`src/rtl/pipe_pkg.sv`:
```
// Shared pipeline definitions: register-file geometry, index/word types and the PC index.
package pipe_pkg;

  localparam int REG_ADDR_W = 4;
  localparam int REG_DATA_W = 32;
  localparam int SB_CNT_W   = 2;

  typedef logic [REG_ADDR_W-1:0] reg_idx_t;
  typedef logic [REG_DATA_W-1:0] word_t;

  localparam reg_idx_t REG_PC = 4'd15;

endpackage

```
`src/rtl/sb_counter.sv`:
```
// Saturating pending-write counter for one register; err_o pulses on an over/underflow attempt.
module sb_counter
  import pipe_pkg::*;
#(
  parameter int CNT_W = SB_CNT_W
) (
  input  logic             clk,
  input  logic             rst,
  input  logic             inc_i,
  input  logic             dec_i,
  output logic [CNT_W-1:0] cnt_o,
  output logic             err_o
);

  localparam logic [CNT_W-1:0] CNT_MAX = {CNT_W{1'b1}};
  localparam logic [CNT_W-1:0] CNT_MIN = {CNT_W{1'b0}};
  localparam logic [CNT_W-1:0] CNT_ONE = CNT_W'(1);

  logic [CNT_W-1:0] cnt_q;
  logic [CNT_W-1:0] cnt_d;
  logic             err_s;

  // Next count: simultaneous inc/dec cancel, saturate at both ends and flag the attempt.
  always_comb begin
    cnt_d = cnt_q;
    err_s = 1'b0;
    case ({inc_i, dec_i})
      2'b10: begin
        if (cnt_q == CNT_MAX) begin
          err_s = 1'b1;
        end else begin
          cnt_d = cnt_q + CNT_ONE;
        end
      end
      2'b01: begin
        if (cnt_q == CNT_MIN) begin
          err_s = 1'b1;
        end else begin
          cnt_d = cnt_q - CNT_ONE;
        end
      end
      default: cnt_d = cnt_q;
    endcase
  end

  // Count register.
  always_ff @(posedge clk or negedge rst) begin
    if (!rst) begin
      cnt_q <= CNT_MIN;
    end else begin
      cnt_q <= cnt_d;
    end
  end

  assign cnt_o = cnt_q;
  assign err_o = err_s;

endmodule

```
`src/rtl/reg_file_wb.sv`:
```
// 16x32 architectural register file with per-register pending-write scoreboard and RAW stall.
// Build option REG_FILE_BYPASS_EN: forward the write-back value to reads and release the stall same cycle.
module reg_file_wb
  import pipe_pkg::*;
#(
  parameter int DATA_W = REG_DATA_W,
  parameter int ADDR_W = REG_ADDR_W,
  parameter int CNT_W  = SB_CNT_W
) (
  input  logic                 clk,
  input  logic                 rst,
  input  logic                 wb_en_i,
  input  logic [ADDR_W-1:0]    wb_dest_i,
  input  logic [DATA_W-1:0]    wb_val_i,
  input  logic [ADDR_W-1:0]    src1_i,
  input  logic [ADDR_W-1:0]    src2_i,
  input  logic                 src1_use_i,
  input  logic                 src2_use_i,
  input  logic                 issue_en_i,
  input  logic [ADDR_W-1:0]    issue_dest_i,
  output logic [DATA_W-1:0]    reg1_o,
  output logic [DATA_W-1:0]    reg2_o,
  output logic                 hazard_o,
  output logic [2**ADDR_W-1:0] pending_o,
  output logic                 err_o
);

  localparam int NREG = 2**ADDR_W;
  localparam logic [CNT_W-1:0] CNT_ONE = CNT_W'(1);
  localparam logic [CNT_W-1:0] CNT_MIN = {CNT_W{1'b0}};

  logic [DATA_W-1:0]           regs_q [NREG];
  logic [NREG-1:0][CNT_W-1:0]  cnt_s;
  logic [NREG-1:0]             inc_s;
  logic [NREG-1:0]             dec_s;
  logic [NREG-1:0]             cnt_err_s;
  logic                        err_q;
  logic                        err_d;
  logic                        bypass_ok1_s;
  logic                        bypass_ok2_s;
  logic                        h1_s;
  logic                        h2_s;

  // Register array write port.
  always_ff @(posedge clk or negedge rst) begin
    if (!rst) begin
      for (int i = 0; i < NREG; i++) begin
        regs_q[i] <= {DATA_W{1'b0}};
      end
    end else if (wb_en_i) begin
      regs_q[wb_dest_i] <= wb_val_i;
    end
  end

  for (genvar g = 0; g < NREG; g++) begin : g_sb
    assign inc_s[g] = issue_en_i && (issue_dest_i == ADDR_W'(g));
    assign dec_s[g] = wb_en_i && (wb_dest_i == ADDR_W'(g));

    sb_counter #(.CNT_W(CNT_W)) u_cnt (
      .clk   (clk),
      .rst   (rst),
      .inc_i (inc_s[g]),
      .dec_i (dec_s[g]),
      .cnt_o (cnt_s[g]),
      .err_o (cnt_err_s[g])
    );

    assign pending_o[g] = (cnt_s[g] != CNT_MIN);
  end

  // Sticky error: any counter over/underflow attempt latches until reset.
  always_comb begin
    if (|cnt_err_s) begin
      err_d = 1'b1;
    end else begin
      err_d = err_q;
    end
  end

  // Error flag register.
  always_ff @(posedge clk or negedge rst) begin
    if (!rst) begin
      err_q <= 1'b0;
    end else begin
      err_q <= err_d;
    end
  end

  // Read muxes; the bypass build forwards a matching write-back and lets the last one release the stall.
  always_comb begin
    reg1_o       = regs_q[src1_i];
    reg2_o       = regs_q[src2_i];
    bypass_ok1_s = 1'b0;
    bypass_ok2_s = 1'b0;
`ifdef REG_FILE_BYPASS_EN
    if (wb_en_i && (wb_dest_i == src1_i)) begin
      reg1_o = wb_val_i;
    end else begin
      reg1_o = regs_q[src1_i];
    end
    if (wb_en_i && (wb_dest_i == src2_i)) begin
      reg2_o = wb_val_i;
    end else begin
      reg2_o = regs_q[src2_i];
    end
    bypass_ok1_s = wb_en_i && (wb_dest_i == src1_i) && (cnt_s[src1_i] == CNT_ONE);
    bypass_ok2_s = wb_en_i && (wb_dest_i == src2_i) && (cnt_s[src2_i] == CNT_ONE);
`endif
  end

  // RAW hazard per read port.
  always_comb begin
    h1_s = src1_use_i && (cnt_s[src1_i] != CNT_MIN) && !bypass_ok1_s;
    h2_s = src2_use_i && (cnt_s[src2_i] != CNT_MIN) && !bypass_ok2_s;
  end

  assign hazard_o = h1_s | h2_s;
  assign err_o    = err_q;

endmodule

```
`config.mk`:
```
export PLATFORM = ihp-sg13g2
export DESIGN_NAME = reg_file_wb
export DESIGN_NICKNAME = d
export VERILOG_FILES = /design/src/rtl/pipe_pkg.sv /design/src/rtl/sb_counter.sv /design/src/rtl/reg_file_wb.sv
export SDC_FILE = /design/constraint.sdc
export NUM_CORES = 1
export LEC_CHECK = 0
export BUFFER_PORTS_ARGS = -buffer_cell sg13g2_buf_2
export CAP_MARGIN = 20
export CORE_ASPECT_RATIO = 1.2
export CORE_MARGIN = 20
export CORE_UTILIZATION = 40
export CTS_CLUSTER_SIZE = 8
export DETAILED_ROUTE_END_ITERATION = 8
export GPL_ROUTABILITY_DRIVEN = 1
export PLACE_DENSITY = 0.67
export SYNTH_ARGS = -nofsm -noshare
export SYNTH_HDL_FRONTEND = slang
export SYNTH_SLANG_ARGS = --single-unit
```
`constraint.sdc`:
```
create_clock -name clk -period 1 [get_ports clk]
set_clock_uncertainty 0.05 [all_clocks]
set_input_delay 0.05 -clock clk [delete_from_list [all_inputs] [get_ports clk]]
set_output_delay 0.05 -clock clk [all_outputs]
set_load 0.1 [all_outputs]
```
==> results.json, run 1 <==
{
  "status": "complete, but fails checks",
  "violations": "max-fanout violations, negative setup slack",
  "slowest_delay_ns": 0.19,
  "grt_use_metal3": 0.144,
  "overflow": 0,
  "required_ns": 0.90,
  "r2r_start": "g_sb[11].u_cnt.cnt_o[0]",
  "pwr-share-seq": 0.500,
  "hold_path_class": "primary input to register",
  "antenna_found_initial": 0,
  "wl_per_cell_um": 45.6,
  "rsz0062_at_grt": "true",
  "top_usage_layer": "Metal2",
  "endpoint_kind": "output pin",
  "use_metal4": 0.00180,
  "syn_area_um2": 53800,
  "critPathSlowestCell": "or2_2",
  "syn_inst": 1959,
  "crit_type": "register to output pin",
  "r2r-end": "err_o",
  "power_frac_clock": 0.272,
  "finalHoldViolCount": 0,
  "final_antenna_net_count": 0,
  "hold_depth": 3,
  "cts_buffers": 86,
  "cp_max_fo": 3,
  "diodes": 0,
  "powerDensity_nw_per_um2": 1090,
  "combPwrFrac": 0.228,
  "grt_pass1_vias": 21100,
  "dr_total_vias": 19700,
  "holdCritStartpoint": "wb_val_i[24]",
  "clk_pin_slew_ns": 0.03,
  "drt-pass1-iter-count": 6,
  "post-synth-top-area-cell": "dfrbpq_1",
  "hold_path_end": "regs_q[88]",
  "n_fill_cell": 6359,
  "setup_ws_ns": -0.519,
  "via_per_inst": 7.41,
  "clock_sinks": 545,
  "place_inst": 2420,
  "use_metal2": 0.235,
  "layout.nets": 2700,
  "totalWireLength_mm": 121,
  "relSlewSlack": 0.903,
  "synth_cell_types": 33,
  "p_leak_nw": 4660,
  "report.final.setup_viol": 76,
  "crit_start": "g_sb[0].u_cnt.cnt_o[1]",
  "fmax_mhz": 658,
  "final_cells": 2657,
  "start_util": 0.405,
  "cts_tree": "built",
  "h-tree-depth": 4,
  "post-route-period-util": 1.52,
  "critPathArrivalTime_ns": 1.42,
  "drt_iter0_markers": 1271,
  "cts_root_buf": "buf_16",
  "clock_latency_ns": 0.32,
  "clockBufferDepth": 3,
  "crit_family": "multiplexers",
  "drc_errors": 0,
  "worstSetupStartpointType": "register",
  "maxCapViolations": 0,
  "port_buffers": 135,
  "r2r_slack_ns": -0.21,
  "final_common_cell": "mux2_1",
  "yosys-top-cells-area": "dfrbpq_1 (50%), mux4_1 (23%), mux2_1 (18%), buf_1 (2.0%), buf_2 (1.8%)",
  "yosysSeqAreaShare": 0.496,
  "power.switching_mw": 17.0,
  "nWellTaps": 0,
  "die-area_um2": 166000,
  "die_h_um": 442,
  "fin_util": 0.537,
  "critPathBufInv": 1,
  "ioPinCount": 136,
  "grt_pass1_wl_mm": 177,
  "grt_max_degree": 17,
  "crit_top_cell": "mux2_1",
  "num_rows": 105,
  "swShare": 0.218,
  "yosys_warnings": 1,
  "max_slew.worst_pin.slew_ns": 0.243,
  "grtUsageTotal": 0.0930,
  "die_w_um": 375,
  "r2r_cells": 9,
  "drv_fanout": 1,
  "synth_fp_nets": 2013,
  "layout_min_cycle_time_ns": 1.52,
  "slew_viol_final": 0,
  "drive_gt1_frac": 0.338,
  "p_int_mw": 60.8,
  "place_hpwl_mm": 90.6,
  "area_delta_synth_final_pct": 32.5,
  "max-vdd-ir-drop_mv": 28.1,
  "synth_top_cell_area_share": 0.496,
  "final_cell_mix": "mux2_1 (530), buf_1 (359), mux4_1 (324)",
  "avgSynthCellArea_um2": 27.5,
  "critical_path.cell_chain": "or2_2 > mux2_1 > mux4_1 > mux2_1 > nand2_1 > o21ai_1 > buf_16",
  "gp_congestion": 0.498,
  "ys_ff_latch": 545,
  "core_area_um2": 133000
}
## flip-flops by register name, summed over array words and instances, names as in the netlist
register,cells
err_o,1
g_sb.u_cnt.cnt_o,32
regs_q,512
## area by class of cell
type / instances / area [um2] / share of cell area
Sequential cell: 545 / 27200 / 0.381
Multi-Input combinational cell: 1111 / 24500 / 0.344
Timing Repair Buffer: 881 / 15100 / 0.211
Clock buffer: 98 / 4450 / 0.0623
Inverter: 21 / 127 / 0.00178
Clock inverter: 1 / 5.44 / 0.0000763
## routing by layer
layer | part of all wire | routed length, um
Metal3 | 0.43 | 52200
Metal2 | 0.55 | 66300
Metal5 | 0.000082 | 10
Metal4 | 0.022 | 2640
## through the flow
stage / instance area (um2) / hold WS (ns) / setup WS, ns / TNS [ns] / power, mW
floorplan: 55200 / 0.0970 / -0.618 / -4.41 / 48.2
global placement: 64000 / 0.206 / -0.433 / -169.58 / 54.8
detailed placement: 64000 / 0.216 / -0.515 / -173.31 / 55.3
global route: 71300 / 0.0407 / -0.608 / -22.99 / 79.8
CTS: 70600 / 0.00793 / -0.553 / -18.72 / 77.4
finish: 71300 / 0.0528 / -0.519 / -14.52 / 77.8
## cell families (layout without fill, tap and decap cells)
logic type             count (synthesis)  after routing  synth area share
AND/OR/NAND/NOR                      180            180            0.0320
flip-flops                           545            545             0.496
multiplexers                         854            854             0.408
AO/OA/AOI/OAI                         77             77            0.0142
buffers and inverters                303           1001            0.0497
## cells in the mapped netlist (all sizes together)
cell,number
nand3b,7
and4,1
mux2,530
nand2b,8
nand4,5
inv,21
nor2b,11
buf,282
or3,8
dfrbpq,545
o21ai,41
a221oi,10
and3,3
nand3,4
nor4,9
nor3,29
mux4,324
or4,2
nor2,40
a21oi,21
a22oi,5
nand2,22
or2,24
and2,7
## worst max-delay path by stage
| stage | to | slack [ns] | cells after the start |
|---|---|---|---|
| finish | hazard_o | -0.52 | 7 |
| global placement | regs_q[230] | -0.43 | 7 |
| CTS | hazard_o | -0.55 | 7 |
| floorplan | hazard_o | -0.62 | 7 |
| global route | hazard_o | -0.61 | 7 |
| detailed placement | regs_q[422] | -0.52 | 8 |
## tightest hold or removal path, stage by stage
cell and delay (ns):
buf_2 0.06, buf_1 0.14, mux2_1 0.14
## power by group through the flow
stage          Sequential [mW]  Combinational [mW]  Clock (mW)
6_report                  38.9                17.8        21.2
4_1_cts                   38.7                17.5        21.2
3_3_place_gp              38.2                16.6           0
2_1_floorplan             37.5                10.7           0
3_5_place_dp              38.5                16.8           0
5_1_grt                   39.2                18.6        22.0
## repair_timing
item,4_1_cts,5_1_grt
pin swaps,17,13
hold buffers,32,0
endpoints found under the hold margin,226,0
resized for setup,297,100
setup buffers,85,38
endpoints found under the setup margin,154,176
Note: power is estimated with default switching activity, not from simulation.
==> run 2: changes to the inputs <==
Settings changed: REMOVE_ABC_BUFFERS set to 1.
==> run 2 against run 1 <==
- the run still ends with max-fanout violations, negative setup slack unresolved
- final cell count down 0.90%
- worst hold slack better by 0.034 ns
- sequential share of layout area up 0.34 points
- sequential power about the same
- non-clock buffer count down 24
- cell area down 1.2%
- critical path depth unchanged
- total power down 0.32%
==> results.json, run 2 (synthesized netlist as in run 1, its figures left out) <==
{
  "critPathArrivalTime_ns": 1.49,
  "rsz0062_at_grt": "true",
  "gp_congestion": 0.507,
  "num_rows": 105,
  "swShare": 0.219,
  "overflow": 0,
  "n_fill_cell": 6406,
  "max-vdd-ir-drop_mv": 22.7,
  "p_int_mw": 60.5,
  "totalWireLength_mm": 124,
  "regMostFlops": "regs_q",
  "largest_reg_flops": 512,
  "area_delta_synth_final_pct": 31.0,
  "finalSetupTns_ns": -15.72,
  "endpoint_kind": "output pin",
  "ioPinCount": 136,
  "cts_root_buf": "buf_16",
  "status": "complete, but fails checks",
  "layout_min_cycle_time_ns": 1.59,
  "worstSetupStartpointType": "register",
  "crit_type": "register to output pin",
  "final_cell_mix": "mux2_1 (530), buf_1 (361), dfrbpq_1 (326)",
  "p_leak_nw": 4690,
  "finalPower_mw": 77.5,
  "place_hpwl_mm": 93.4,
  "powerDensity_nw_per_um2": 1100,
  "violations": "max-fanout violations, negative setup slack",
  "core_area_um2": 133000,
  "clk_pin_slew_ns": 0.03,
  "grt_pass1_vias": 21000,
  "route.metal4.wl_mm": 3.22,
  "die_w_um": 375,
  "dr_total_vias": 19800,
  "grtUsageTotal": 0.0956,
  "wl_per_cell_um": 47.3,
  "final_antenna_net_count": 0,
  "relSlewSlack": 0.879,
  "post-route-period-util": 1.59,
  "stdcell_area_um2": 70500,
  "grt_pass1_wl_mm": 180,
  "drt-metal2-wl_mm": 67.1,
  "nWellTaps": 0,
  "die_h_um": 442,
  "cp_max_fo": 4,
  "hold_path_class": "primary input to async pin",
  "slew_viol_final": 0,
  "grt_max_degree": 17,
  "via_per_inst": 7.54,
  "drive_gt1_frac": 0.311,
  "report.final.setup_viol": 69,
  "drt_iter0_markers": 1126,
  "die-area_um2": 166000,
  "required_ns": 0.90,
  "antenna_found_initial": 0,
  "cts_buffers": 86,
  "setup_ws_ns": -0.591,
  "h-tree-depth": 4,
  "maxCapViolations": 0,
  "pwr-share-seq": 0.501,
  "final_common_cell": "mux2_1",
  "power.switching_mw": 17.0,
  "max_slew.worst_pin.slew_ns": 0.303,
  "drv_fanout": 1,
  "metal3_length_mm": 54.1,
  "clock_latency_ns": 0.34,
  "cts_tree": "built",
  "clockBufferDepth": 3,
  "clock_sinks": 545,
  "dpl_cell_area_um2": 63600,
  "fin_util": 0.531,
  "layout.nets": 2676,
  "diodes": 0,
  "finalHoldViolCount": 0,
  "combPwrFrac": 0.226,
  "drc_errors": 0,
  "start_util": 0.405,
  "drt-pass1-iter-count": 5,
  "power_frac_clock": 0.273,
  "port_buffers": 135,
  "fmax_mhz": 629
}
==> run 2: power by group through the flow <==
stage	Combinational, mW	Clock (mW)	Sequential [mW]
finish	17.5	21.2	38.8
global route	18.3	22.0	39.2
CTS	17.4	21.2	38.6
detailed placement	16.8	0	38.5
global placement	16.6	0	38.3
floorplan	9.43	0	37.6
==> run 2: final cells by class <==
| type | count | area, um2 | area share |
|---|---|---|---|
| Clock inverter | 1 | 5.44 | 0.0000772 |
| Clock buffer | 98 | 4450 | 0.0631 |
| Sequential cell | 545 | 27100 | 0.384 |
| Multi-Input combinational cell | 1111 | 24500 | 0.348 |
| Inverter | 21 | 134 | 0.00190 |
| Timing Repair Buffer | 857 | 14300 | 0.203 |
==> run 2: critical path: stages (launching register included) <==
cell and delay [ns]:
dfrbpq_1 0.18, or2_2 0.19, mux2_1 0.14, mux4_1 0.19, mux2_1 0.16, nand2_2 0.04, o21ai_1 0.13, buf_16 0.13
==> run 2: metal layers <==
layer	GRT usage	share of wire	vias to the layer above
Metal2	0.240	0.54	9803
Metal1	-	-	9606
Metal4	0.00243	0.026	2
Metal3	0.150	0.43	434
Metal5	0	0.00030	-
==> run 2: worst paths after layout <==
path	startpoint	endpoint	slack, ns	depth (start not counted)
setup reg to reg	g_sb[0].u_cnt.cnt_o[1]	err_o	-0.35	8
hold / removal	rst	regs_q[225]	0.09	3
setup / recovery	g_sb[11].u_cnt.cnt_o[0]	hazard_o	-0.59	7
hold reg to reg	regs_q[205]	regs_q[205]	0.27	1
max in group asynchronous	rst	regs_q[176]	0.08	6
min in group clk	wb_dest_i[2]	regs_q[380]	0.22	5
==> run 2: repair_timing <==
item / in CTS / in global routing
pin swaps: 12 / 18
setup buffers: 37 / 40
endpoints found under the setup margin: 102 / 109
hold buffers: 33 / 3
resized for setup: 222 / 128
endpoints found under the hold margin: 333 / 3
==> run 2: through the flow <==
| stage | std cells | hold slack [ns] | setup slack (ns) |
|---|---|---|---|
| 2_1_floorplan | 1677 | 0.0970 | -1.60 |
| 3_3_place_gp | 2428 | 0.207 | -0.433 |
| 3_5_place_dp | 2432 | 0.208 | -0.679 |
| 4_1_cts | 2599 | 0.0179 | -0.591 |
| 5_1_grt | 2633 | 0.0474 | -0.710 |
| 6_report | 2633 | 0.0863 | -0.591 |
==> run 3: changes to the inputs <==
Settings changed: PLACE_DENSITY 0.67 to not set.
==> run 3 against run 2 <==
- the flow still finishes with violations (max-fanout violations, negative setup slack)
- maximum frequency grew 3.4%
- non-clock buffer count decreased by 19
- sequential power about the same
- final cell count fell by 0.72%
- global-route usage decreased by 0.23 points
- sequential cell count unchanged
- setup slack improved by 0.053 ns
- wire length is 2.1% lower
- count of clock-buffer cells in the layout is the same
- critical path depth did not move
- combinational power is essentially flat
- largest cell class unchanged
- highest routed layer unchanged
==> results.json, run 3 (synthesized netlist as in run 1, its figures left out) <==
{
  "totalWireLength_mm": 122,
  "violations": "max-fanout violations, negative setup slack",
  "ioPinCount": 136,
  "combPwrFrac": 0.228,
  "num_rows": 105,
  "core_area_um2": 133000,
  "diodes": 0,
  "final_cell_mix": "mux2_1 (530), buf_1 (346), mux4_1 (324)",
  "swShare": 0.219,
  "drt_iter0_markers": 1225,
  "stdcell_area_um2": 70300,
  "max-vdd-ir-drop_mv": 15.2,
  "dp_slack_ns": -0.437,
  "die_w_um": 375,
  "clk_pin_slew_ns": 0.03,
  "required_ns": 0.90,
  "regMostFlops": "regs_q",
  "die-area_um2": 166000,
  "p_leak_nw": 4690,
  "cts_buffers": 86,
  "clockBufferDepth": 3,
  "hold_path_class": "primary input to async pin",
  "largest_reg_flops": 512,
  "final_common_cell": "mux2_1",
  "final_antenna_net_count": 0,
  "rsz0062_at_grt": "true",
  "layout_min_cycle_time_ns": 1.54,
  "place_hpwl_mm": 91.3,
  "dr_total_vias": 19800,
  "fmax_mhz": 650,
  "grt_pass1_vias": 21300,
  "drt-pass1-iter-count": 5,
  "layout.nets": 2657,
  "clock_sinks": 545,
  "report.final.setup_viol": 68,
  "endpoint_kind": "output pin",
  "drv_fanout": 1,
  "gp_congestion": 0.512,
  "pwr-share-seq": 0.500,
  "grtUsageTotal": 0.0934,
  "post-route-period-util": 1.54,
  "powerDensity_nw_per_um2": 1100,
  "finalSetupTns_ns": -15.29,
  "max_slew.worst_pin.slew_ns": 0.290,
  "cts_tree": "built",
  "cp_max_fo": 4,
  "clock_latency_ns": 0.33,
  "dpl_cell_area_um2": 63400,
  "die_h_um": 442,
  "grt_max_degree": 17,
  "via_per_inst": 7.59,
  "maxCapViolations": 0,
  "worstSetupStartpointType": "register",
  "power.switching_mw": 17.0,
  "p_int_mw": 60.7,
  "critPathArrivalTime_ns": 1.44,
  "nWellTaps": 0,
  "area_delta_synth_final_pct": 30.7,
  "cts_root_buf": "buf_16",
  "slew_viol_final": 0,
  "n_fill_cell": 6446,
  "drive_gt1_frac": 0.326,
  "antenna_found_initial": 0,
  "grt_pass1_wl_mm": 179,
  "power_frac_clock": 0.272,
  "overflow": 0,
  "drc_errors": 0,
  "setup_ws_ns": -0.538,
  "start_util": 0.405,
  "finalHoldViolCount": 0,
  "seq_area_um2": 27200,
  "status": "complete, but fails checks",
  "crit_type": "register to output pin",
  "relSlewSlack": 0.884,
  "wl_per_cell_um": 46.6,
  "h-tree-depth": 4,
  "port_buffers": 135,
  "multi_input_area_um2": 24500
}
==> run 3: cell count changes in the layout (fill, tap and decap cells not counted), moves of 4 or more <==
cell / previous run / this run
dfrbpq_1: 326 / 288
dfrbpq_2: 219 / 257
buf_1: 361 / 346
buf_16: 217 / 223
or2_1: 17 / 21
dlygate4sd3_1: 36 / 32
buf_4: 42 / 50
buf_8: 164 / 145
or2_2: 7 / 3
buf_2: 135 / 140
==> run 3: critical path, stage by stage, from the launching register on <==
cell,delay [ns]
dfrbpq_1,0.17
or2_2,0.18
mux2_1,0.13
mux4_1,0.19
mux2_1,0.14
nand2_1,0.04
o21ai_1,0.12
buf_16,0.13
==> run 3: per-stage QoR <==
stage | instances | hold slack [ns] | util | power, mW
floorplan | 1677 | 0.0970 | - | 47.0
global placement | 2401 | 0.212 | 0.477 | 54.9
detailed placement | 2401 | 0.214 | 0.477 | 55.3
CTS | 2586 | 0.0495 | 0.524 | 77.3
global route | 2614 | 0.0468 | 0.530 | 79.8
finish | 2614 | 0.100 | 0.530 | 77.7
==> run 3: final timing paths <==
kind	startpoint	endpoint	slack, ns	cells past startpoint
worst max-delay path	g_sb[11].u_cnt.cnt_o[1]	hazard_o	-0.54	7
worst min-delay path	rst	regs_q[326]	0.10	2
worst max register to register	g_sb[13].u_cnt.cnt_o[0]	err_o	-0.26	7
worst min register to register	regs_q[359]	regs_q[359]	0.27	1
max in group asynchronous	rst	regs_q[387]	0.39	4
min in group clk	issue_dest_i[2]	g_sb[6].u_cnt.cnt_o[0]	0.23	6
==> run 3: layout make-up <==
type,count,share of cell area
flip-flops and latches,545,0.386
repair buffers,838,0.201
inverters,21,0.00181
multi-input cells,1111,0.348
clock buffers,98,0.0632
clock inverters,1,0.0000774
==> run 3: repair_timing <==
item / CTS / global route
pin swaps: 15 / 10
hold buffers: 32 / 0
setup buffers: 59 / 35
gates resized for setup: 253 / 115
gates cloned: 0 / 0
endpoints found under the hold margin: 245 / 0
endpoints found under the setup margin: 111 / 145
==> run 3: power by group through the flow <==
stage / Sequential [mW] / Combinational, mW / Clock, mW
2_1_floorplan: 37.6 / 9.43 / 0
3_3_place_gp: 38.2 / 16.7 / 0
3_5_place_dp: 38.5 / 16.9 / 0
4_1_cts: 38.6 / 17.5 / 21.2
5_1_grt: 39.2 / 18.5 / 22.0
6_report: 38.8 / 17.7 / 21.2
==> run 3: routing by layer <==
| metal | GRT usage | vias to the layer above | wire length (um) |
|---|---|---|---|
| Metal5 | 0 | - | 8 |
| Metal3 | 0.146 | 437 | 52900 |
| Metal1 | - | 9563 | - |
| Metal4 | 0.000710 | 4 | 2660 |
| Metal2 | 0.236 | 9839 | 66200 |
